--- src/rtl/multicycle_control_fsm.sv ---
// rtl/multicycle_control_fsm.sv - multicycle RV32I main control FSM
//
// Purpose: sequences each instruction through fetch, decode, execute,
// memory and writeback, driving datapath enables, mux selects, the ALU
// class code and the is_immediate flag for the ALU-control decoder.
//
// Optional feature macro: ILLEGAL_TRAP_EN
//   defined   - unknown opcode in DECODE enters HALT (illegal_o=1) until reset
//   undefined - unknown opcode returns to FETCH, illegal_o tied 0
//
// Parameter: USE_MEM_READY (1 = memory states wait on mem_ready_i,
//            0 = memory always treated as ready)
//
// Ports:
//   clk_i, rst_i             clock, synchronous active-high reset
//   opcode_i[6:0]            IR[6:0]
//   zero_i                   ALU zero flag (branch taken)
//   mem_ready_i              memory access completes this cycle
//   pc_write_o, ir_write_o   PC / IR load enables
//   pc_source_o              0 = ALU result, 1 = ALUOut
//   lord_o                   memory address: 0 = PC, 1 = ALUOut
//   memory_read_o/_write_o   memory requests
//   reg_write_o              register-file write enable
//   memory_to_reg_o[1:0]     00 = ALUOut, 01 = MDR, 10 = PC
//   alu_src_a_o[1:0]         00 = PC, 01 = oldPC, 10 = regA, 11 = zero
//   alu_src_b_o[1:0]         00 = regB, 01 = 4, 10 = imm
//   alu_co_o[1:0]            00 = add, 01 = branch, 10 = ALU
//   is_immediate_o           I-type ALU operation
//   illegal_o                halted on an unknown opcode

module multicycle_control_fsm #(
   parameter bit USE_MEM_READY = 1'b1
) (
   input  logic       clk_i,
   input  logic       rst_i,
   input  logic [6:0] opcode_i,
   input  logic       zero_i,
   input  logic       mem_ready_i,
   output logic       pc_write_o,
   output logic       ir_write_o,
   output logic       pc_source_o,
   output logic       lord_o,
   output logic       memory_read_o,
   output logic       memory_write_o,
   output logic       reg_write_o,
   output logic [1:0] memory_to_reg_o,
   output logic [1:0] alu_src_a_o,
   output logic [1:0] alu_src_b_o,
   output logic [1:0] alu_co_o,
   output logic       is_immediate_o,
   output logic       illegal_o
);

   localparam logic [6:0] OP_LOAD   = 7'b0000011;
   localparam logic [6:0] OP_STORE  = 7'b0100011;
   localparam logic [6:0] OP_R      = 7'b0110011;
   localparam logic [6:0] OP_I      = 7'b0010011;
   localparam logic [6:0] OP_BRANCH = 7'b1100011;
   localparam logic [6:0] OP_JAL    = 7'b1101111;
   localparam logic [6:0] OP_JALR   = 7'b1100111;
   localparam logic [6:0] OP_LUI    = 7'b0110111;
   localparam logic [6:0] OP_AUIPC  = 7'b0010111;

   typedef enum logic [3:0] {
      S_FETCH,
      S_DECODE,
      S_MEMADR,
      S_MEMREAD,
      S_MEMWB,
      S_MEMWRITE,
      S_EXEC_R,
      S_EXEC_I,
      S_ALUWB,
      S_BRANCH,
      S_JAL,
      S_JALR,
      S_LUI,
      S_AUIPC
`ifdef ILLEGAL_TRAP_EN
      , S_HALT
`endif
   } state_t;

   state_t state, state_next;
   logic   ready;

   // With the handshake disabled every memory access completes at once.
   assign ready = USE_MEM_READY ? mem_ready_i : 1'b1;

   always_ff @(posedge clk_i) begin
      if (rst_i) begin
         state <= S_FETCH;
      end else begin
         state <= state_next;
      end
   end

   always_comb begin
      state_next      = state;
      pc_write_o      = 1'b0;
      ir_write_o      = 1'b0;
      pc_source_o     = 1'b0;
      lord_o          = 1'b0;
      memory_read_o   = 1'b0;
      memory_write_o  = 1'b0;
      reg_write_o     = 1'b0;
      memory_to_reg_o = 2'b00;
      alu_src_a_o     = 2'b00;
      alu_src_b_o     = 2'b00;
      alu_co_o        = 2'b00;
      is_immediate_o  = 1'b0;
      illegal_o       = 1'b0;

      case (state)
         S_FETCH: begin
            memory_read_o = 1'b1;
            alu_src_b_o   = 2'b01;
            ir_write_o    = ready;
            pc_write_o    = ready;
            if (ready) state_next = S_DECODE;
         end
         S_DECODE: begin
            // Speculative branch/JAL target computed into ALUOut.
            alu_src_a_o = 2'b01;
            alu_src_b_o = 2'b10;
            case (opcode_i)
               OP_LOAD, OP_STORE: state_next = S_MEMADR;
               OP_R:              state_next = S_EXEC_R;
               OP_I:              state_next = S_EXEC_I;
               OP_BRANCH:         state_next = S_BRANCH;
               OP_JAL:            state_next = S_JAL;
               OP_JALR:           state_next = S_JALR;
               OP_LUI:            state_next = S_LUI;
               OP_AUIPC:          state_next = S_AUIPC;
`ifdef ILLEGAL_TRAP_EN
               default:           state_next = S_HALT;
`else
               default:           state_next = S_FETCH;
`endif
            endcase
         end
         S_MEMADR: begin
            alu_src_a_o    = 2'b10;
            alu_src_b_o    = 2'b10;
            is_immediate_o = 1'b1;
            state_next     = (opcode_i == OP_STORE) ? S_MEMWRITE : S_MEMREAD;
         end
         S_MEMREAD: begin
            memory_read_o = 1'b1;
            lord_o        = 1'b1;
            if (ready) state_next = S_MEMWB;
         end
         S_MEMWB: begin
            reg_write_o     = 1'b1;
            memory_to_reg_o = 2'b01;
            state_next      = S_FETCH;
         end
         S_MEMWRITE: begin
            memory_write_o = 1'b1;
            lord_o         = 1'b1;
            if (ready) state_next = S_FETCH;
         end
         S_EXEC_R: begin
            alu_src_a_o = 2'b10;
            alu_co_o    = 2'b10;
            state_next  = S_ALUWB;
         end
         S_EXEC_I: begin
            alu_src_a_o    = 2'b10;
            alu_src_b_o    = 2'b10;
            alu_co_o       = 2'b10;
            is_immediate_o = 1'b1;
            state_next     = S_ALUWB;
         end
         S_ALUWB: begin
            reg_write_o = 1'b1;
            state_next  = S_FETCH;
         end
         S_BRANCH: begin
            alu_src_a_o = 2'b10;
            alu_co_o    = 2'b01;
            pc_source_o = 1'b1;
            pc_write_o  = zero_i;
            state_next  = S_FETCH;
         end
         S_JAL: begin
            reg_write_o     = 1'b1;
            memory_to_reg_o = 2'b10;
            pc_write_o      = 1'b1;
            pc_source_o     = 1'b1;
            state_next      = S_FETCH;
         end
         S_JALR: begin
            alu_src_a_o     = 2'b10;
            alu_src_b_o     = 2'b10;
            is_immediate_o  = 1'b1;
            pc_write_o      = 1'b1;
            reg_write_o     = 1'b1;
            memory_to_reg_o = 2'b10;
            state_next      = S_FETCH;
         end
         S_LUI: begin
            alu_src_a_o = 2'b11;
            alu_src_b_o = 2'b10;
            state_next  = S_ALUWB;
         end
         S_AUIPC: begin
            alu_src_a_o = 2'b01;
            alu_src_b_o = 2'b10;
            state_next  = S_ALUWB;
         end
`ifdef ILLEGAL_TRAP_EN
         S_HALT: begin
            illegal_o  = 1'b1;
            state_next = S_HALT;
         end
`endif
         default: state_next = S_FETCH;
      endcase

      // Reset silences every output so an aborted instruction writes nothing.
      if (rst_i) begin
         pc_write_o      = 1'b0;
         ir_write_o      = 1'b0;
         pc_source_o     = 1'b0;
         lord_o          = 1'b0;
         memory_read_o   = 1'b0;
         memory_write_o  = 1'b0;
         reg_write_o     = 1'b0;
         memory_to_reg_o = 2'b00;
         alu_src_a_o     = 2'b00;
         alu_src_b_o     = 2'b00;
         alu_co_o        = 2'b00;
         is_immediate_o  = 1'b0;
         illegal_o       = 1'b0;
      end
   end

endmodule

--- config.mk ---
export PLATFORM = asap7
export DESIGN_NAME = multicycle_control_fsm
export DESIGN_NICKNAME = d
export VERILOG_FILES = /design/src/rtl/multicycle_control_fsm.sv
export SDC_FILE = /design/constraint.sdc
export NUM_CORES = 1
export LEC_CHECK = 0
export BUFFER_PORTS_ARGS = -buffer_cell BUFx2_ASAP7_75t_R
export CORE_MARGIN = 1
export CORE_UTILIZATION = 50
export CORNER = BC
export CTS_CLUSTER_DIAMETER = 10
export DETAILED_ROUTE_END_ITERATION = 8
export GPL_ROUTABILITY_DRIVEN = 1
export PLACE_DENSITY = 0.82
export SYNTH_ARGS = -nofsm -noshare
export SYNTH_HDL_FRONTEND = slang
export SYNTH_SLANG_ARGS = --single-unit
--- constraint.sdc ---
# times in ps, capacitances in fF
create_clock -name clk_i -period 240 [get_ports clk_i]
set_input_delay 36 -clock clk_i [delete_from_list [all_inputs] [get_ports clk_i]]
set_output_delay 36 -clock clk_i [all_outputs]
set_load 0.5 [all_outputs]
Word level (Yosys, flattened, before mapping)
Index checks and enable logic that the tools add are counted.
- flip-flop bits (word level): 4
- input bits: 11
- output and inout bits: 17
- equal/unequal tests: 25
- mux-type cells: 30
- reductions and logical operators: 14
- operators with widths (operator ; number):
    4-bit one-hot mux with 8 select lines ; 1
    4-bit equality test, second input constant ; 6
    4-bit one-hot mux with 6 select lines ; 1
    7-bit by 6-bit equality test with 1-bit output, second input constant ; 3
    7-bit equality test, second input constant ; 3
    4-bit by 3-bit equality test with 1-bit output, second input constant ; 4
    1-bit two-way mux ; 15
    7-bit by 5-bit equality test with 1-bit output, second input constant ; 2
    2-bit OR reduction ; 7
    4-bit two-way mux ; 3
    2-bit one-hot mux with 2 select lines ; 3
    4-bit by 2-bit equality test with 1-bit output, second input constant ; 2
    2-bit two-way mux ; 4
    4-bit OR reduction ; 2
    7-bit by 2-bit equality test with 1-bit output, second input constant ; 1
    2-bit != test, second input constant ; 3
    2-bit one-hot mux with 3 select lines ; 1
    6-bit OR reduction ; 1
    5-bit OR reduction ; 1
    4-bit by 1-bit equality test with 1-bit output, second input constant ; 1
    4-bit logical NOT ; 1
    3-bit two-way mux ; 1
    1-bit one-hot mux with 3 select lines ; 1
    3-bit AND reduction ; 1
    3-bit OR reduction ; 1

Longest topological paths before layout
- depth after elaboration: 4
- gate-level depth with buffers: 6
- depth with buffers taken out: 5

Worst setup path before layout
Ideal clock, no wire load.
- path kind: flip-flop to output port
- start point: register state[0]
- end point: output port alu_src_b_o[1]
- arrival: 143.0 ps
- required time: 204.0 ps
- slack: 61.0 ps
- cell stages (with the launch flop): 7
- path buffers: 2
- cells stage by stage: DFFHQNx1 -> BUFx4f -> XNOR2x2 -> AND2x2 -> OA211x2 -> BUFx2 -> OR2x2
- longest elaborated chain between the ends: 4
- RTL lines (element ; line ; RTL):
    from (decl) ; 84 ; state_t state, state_next;
    from (signal assigned) ; 94 ; state <= state_next;
    4-bit by 1-bit equality test with 1-bit output, or another cell as far along ; 114 ; case (state)
    6-bit OR reduction (no line) ; - ;
    2-bit one-hot mux with 2 select lines (*) ; 114 ;
    2-bit two-way mux (*) ; 222 ; if (rst_i) begin
    to (decl) ; 48 ; output logic [1:0] alu_src_b_o,
Mark *: on every way between the ends. The rest lies on a longest branch, timed or not.

Worst setup path after layout
- start point: register state[3]
- end point: output port alu_src_b_o[1]
The elaborated chain is that of the path after synthesis.

==> summary.txt <==
Floorplanning
  – Die ar.: 39.1 um^2
  – Die span in y: roughly 6.3 um
  – # rows: 15
  – Initial Util: 0.530
  – Core Area: 17.1 um^2
  – # IOs: 28
  – Die width: 6.25 um

Power and ir drop
  – Tot Pwr: 326 uW
  – Power Dens Cells: between 20,000 and 30,000 nW/um^2
  – VDD IR max: 8.52 mV
  – P_leak: 7.61 nW

Route
  – M4 routed wirelength: 19 um
  – Routed vias/inst: 6.09
  – DRT Wirelength: 196 um
  – First-pass DRT Iterations: 3
  – WL per Instance: 1.39 um
  – DR vias: 859
  – WL M2: 65 um
  – M3 wire len: 89 um
  – DRT iter0 DRCs: 18
  – Routed Antenna Nets: 0
  – Post-route DRC: 0

Finish
  – Share of cells above drive strength 1: 0.495
  – Syn-to-layout area delta: 28.1%
  – Diodes inserted: 0
  – Fin nets: ~120
  – Non-filler cells, final: between 100 and 150
  – Register with the most flip-flops: state
  – Regs by FF count: state x4
  – Max FFs per register: 4

STA
  – Max Clk Rate: 4570 MHz
  – Setup TNS: 0 ps
  – Fin. Hold Viols: 0
  – Layout Skew: 0.882 ps
  – Final Critical Period: 219 ps
  – Final worst slack: 21.4 ps
  – Final Cycle Share: 0.911
  – Slew @ Worst Pin: between 50 and 60 ps
  – WHS: 21.2 ps
  – Max_slew headroom: 0.840
  – Slew Limit Fails: 0
  – RSZ-0062 raised after global routing: no
  – Final setup viols: 0

Place
  – Post-Place Cells: 138
  – Place WS: 50.3 ps
  – PortBufs: 26
  – DPL Wire Length: 162 um
  – Routability Congestion: roughly 0.46

Worst hold path
  – Hold Path Stages: 2
  – Hold Crit Class: input port to flip-flop

Global routing
  – Global-route usage over all layers: 0.0698
  – Largest net degree at the start of global routing: 12
  – Global-route wire length before repair: about 330 um
  – Gr ovfl total: 0
  – Vias in the first global route: 852

Clocking
  – Number of gates resized after cts: 0
  – H-Tree Depth: 1
  – Clk root buf: BUFx2
  – CTS tree: built
  – Hold_buf cts: 0
  – Skew-Pair Late Insertion Delay: 26 ps
  – Reg clk slew, reported paths: 8 ps
  – Maximum root-to-sink buffer count: 2
  – CTS buffer count: 3
  – Clk sinks: 4
  – Setup repair bufs after CTS: 0

Setup path
  – Crit Path Category: flip-flop to output port
  – CP Capture Type: output port
  – Critical path arrival: 183 ps
  – Worst r2r path cells: 6
  – Worst path required time: 204 ps
  – Type of origin of the critical path: flip-flop
  – Crit-path max FO: 10

Run status
  – Status: complete, no violations

Yosys
  – Synth cell types: 26
  – Synth Instances: 84
  – Synth warn: 1
  – Seq/Total Area, Yosys: 0.129
  – Syn_nets: between 90 and 100
  – Synth Cell Area: 9.04 um^2
  – Synthesized flop and latch total: 4
  – Post-Syn Area per Cell: between 0.1 and 0.15 um^2

Flow run
  – Maxcap violations: 0
## synthesized netlist by cell type, drive strengths merged
library cell	n	area, um^2
OA211	5	0.583
OR3	8	0.700
INV	9	0.394
OA31	1	0.219
AOI21	3	0.350
OR4	4	0.423
XNOR2	2	0.321
BUF	6	0.802
OR2	3	0.262
AND3	8	0.700
AO21	9	0.787
XOR2	2	0.321
NOR2	4	0.350
OA21	1	0.102
NAND2	4	0.408
AND2	5	0.437
AOI211	2	0.350
DFFHQN	4	1.17
TIELO	1	0.0437
AND4	3	0.321
## metal layers
layer | part of all wire | global-route usage | vias to the layer above
M3 | 0.45 | 0.131 | 63
M6 | 0 | 0 | 0
M2 | 0.33 | 0.139 | 425
M7 | 0 | 0 | -
M1 | - | - | 348
M4 | 0.097 | 0.0220 | 23
M5 | 0.11 | 0.0523 | 0
## logic make-up (layout without fill, tap and decap cells)
| group | after synthesis | after routing | share of synthesized area |
|---|---|---|---|
| AND/OR/NAND/NOR | 39 | 39 | 0.398 |
| AO/OA/AOI/OAI | 21 | 21 | 0.265 |
| buffers and inverters | 15 | 42 | 0.132 |
| XOR/XNOR | 4 | 4 | 0.0710 |
| flip-flops | 4 | 4 | 0.129 |
| other | 1 | 1 | 0.00484 |
## layout make-up
type	count	area (um^2)
multi-input combinational	64	6.63
fill	104	5.48
timing repair buffer	30	2.25
sequential	4	1.17
tap	30	0.875
inverter	9	0.394
clock buffer	3	0.219
tie	1	0.0437
## through the flow
step | util | cell area (um^2)
floorplan | - | 9.04
global placement | 0.666 | 11.4
detailed placement | 0.666 | 11.4
CTS | 0.679 | 11.6
global route | 0.679 | 11.6
finish | 0.679 | 11.6
## power by group
group,switching [mW],internal (mW)
Sequential,0.00788,0.0420
Combinational,0.116,0.132
Clock,0.0108,0.0165
## worst max-delay path, stage by stage (launching register included)
cell      delay, ps
DFFHQNx1         56
INVx1            25
AO21x1           20
OA211x2          27
OR2x2            16
BUFx2            12
## placed cells by master, fill, tap and decap left out, drive strengths merged, types with 2 or more instances in the layout
cell	instances
AND2	5
AND3	8
AND4	3
AO21	9
AOI21	3
AOI211	2
BUF	33
DFFHQN	4
INV	9
NAND2	4
NOR2	4
OA211	5
OR2	3
OR3	8
OR4	4
XNOR2	2
XOR2	2
## final timing paths
| path | from | end | slack [ps] |
|---|---|---|---|
| max | state[3] | alu_src_b_o[1] | 21 |
| min | rst_i | state[2] | 21 |
| max reg2reg | state[3] | state[2] | 52 |
| min reg2reg | state[1] | state[1] | 66 |
Power figures use the tool's default switching activity.
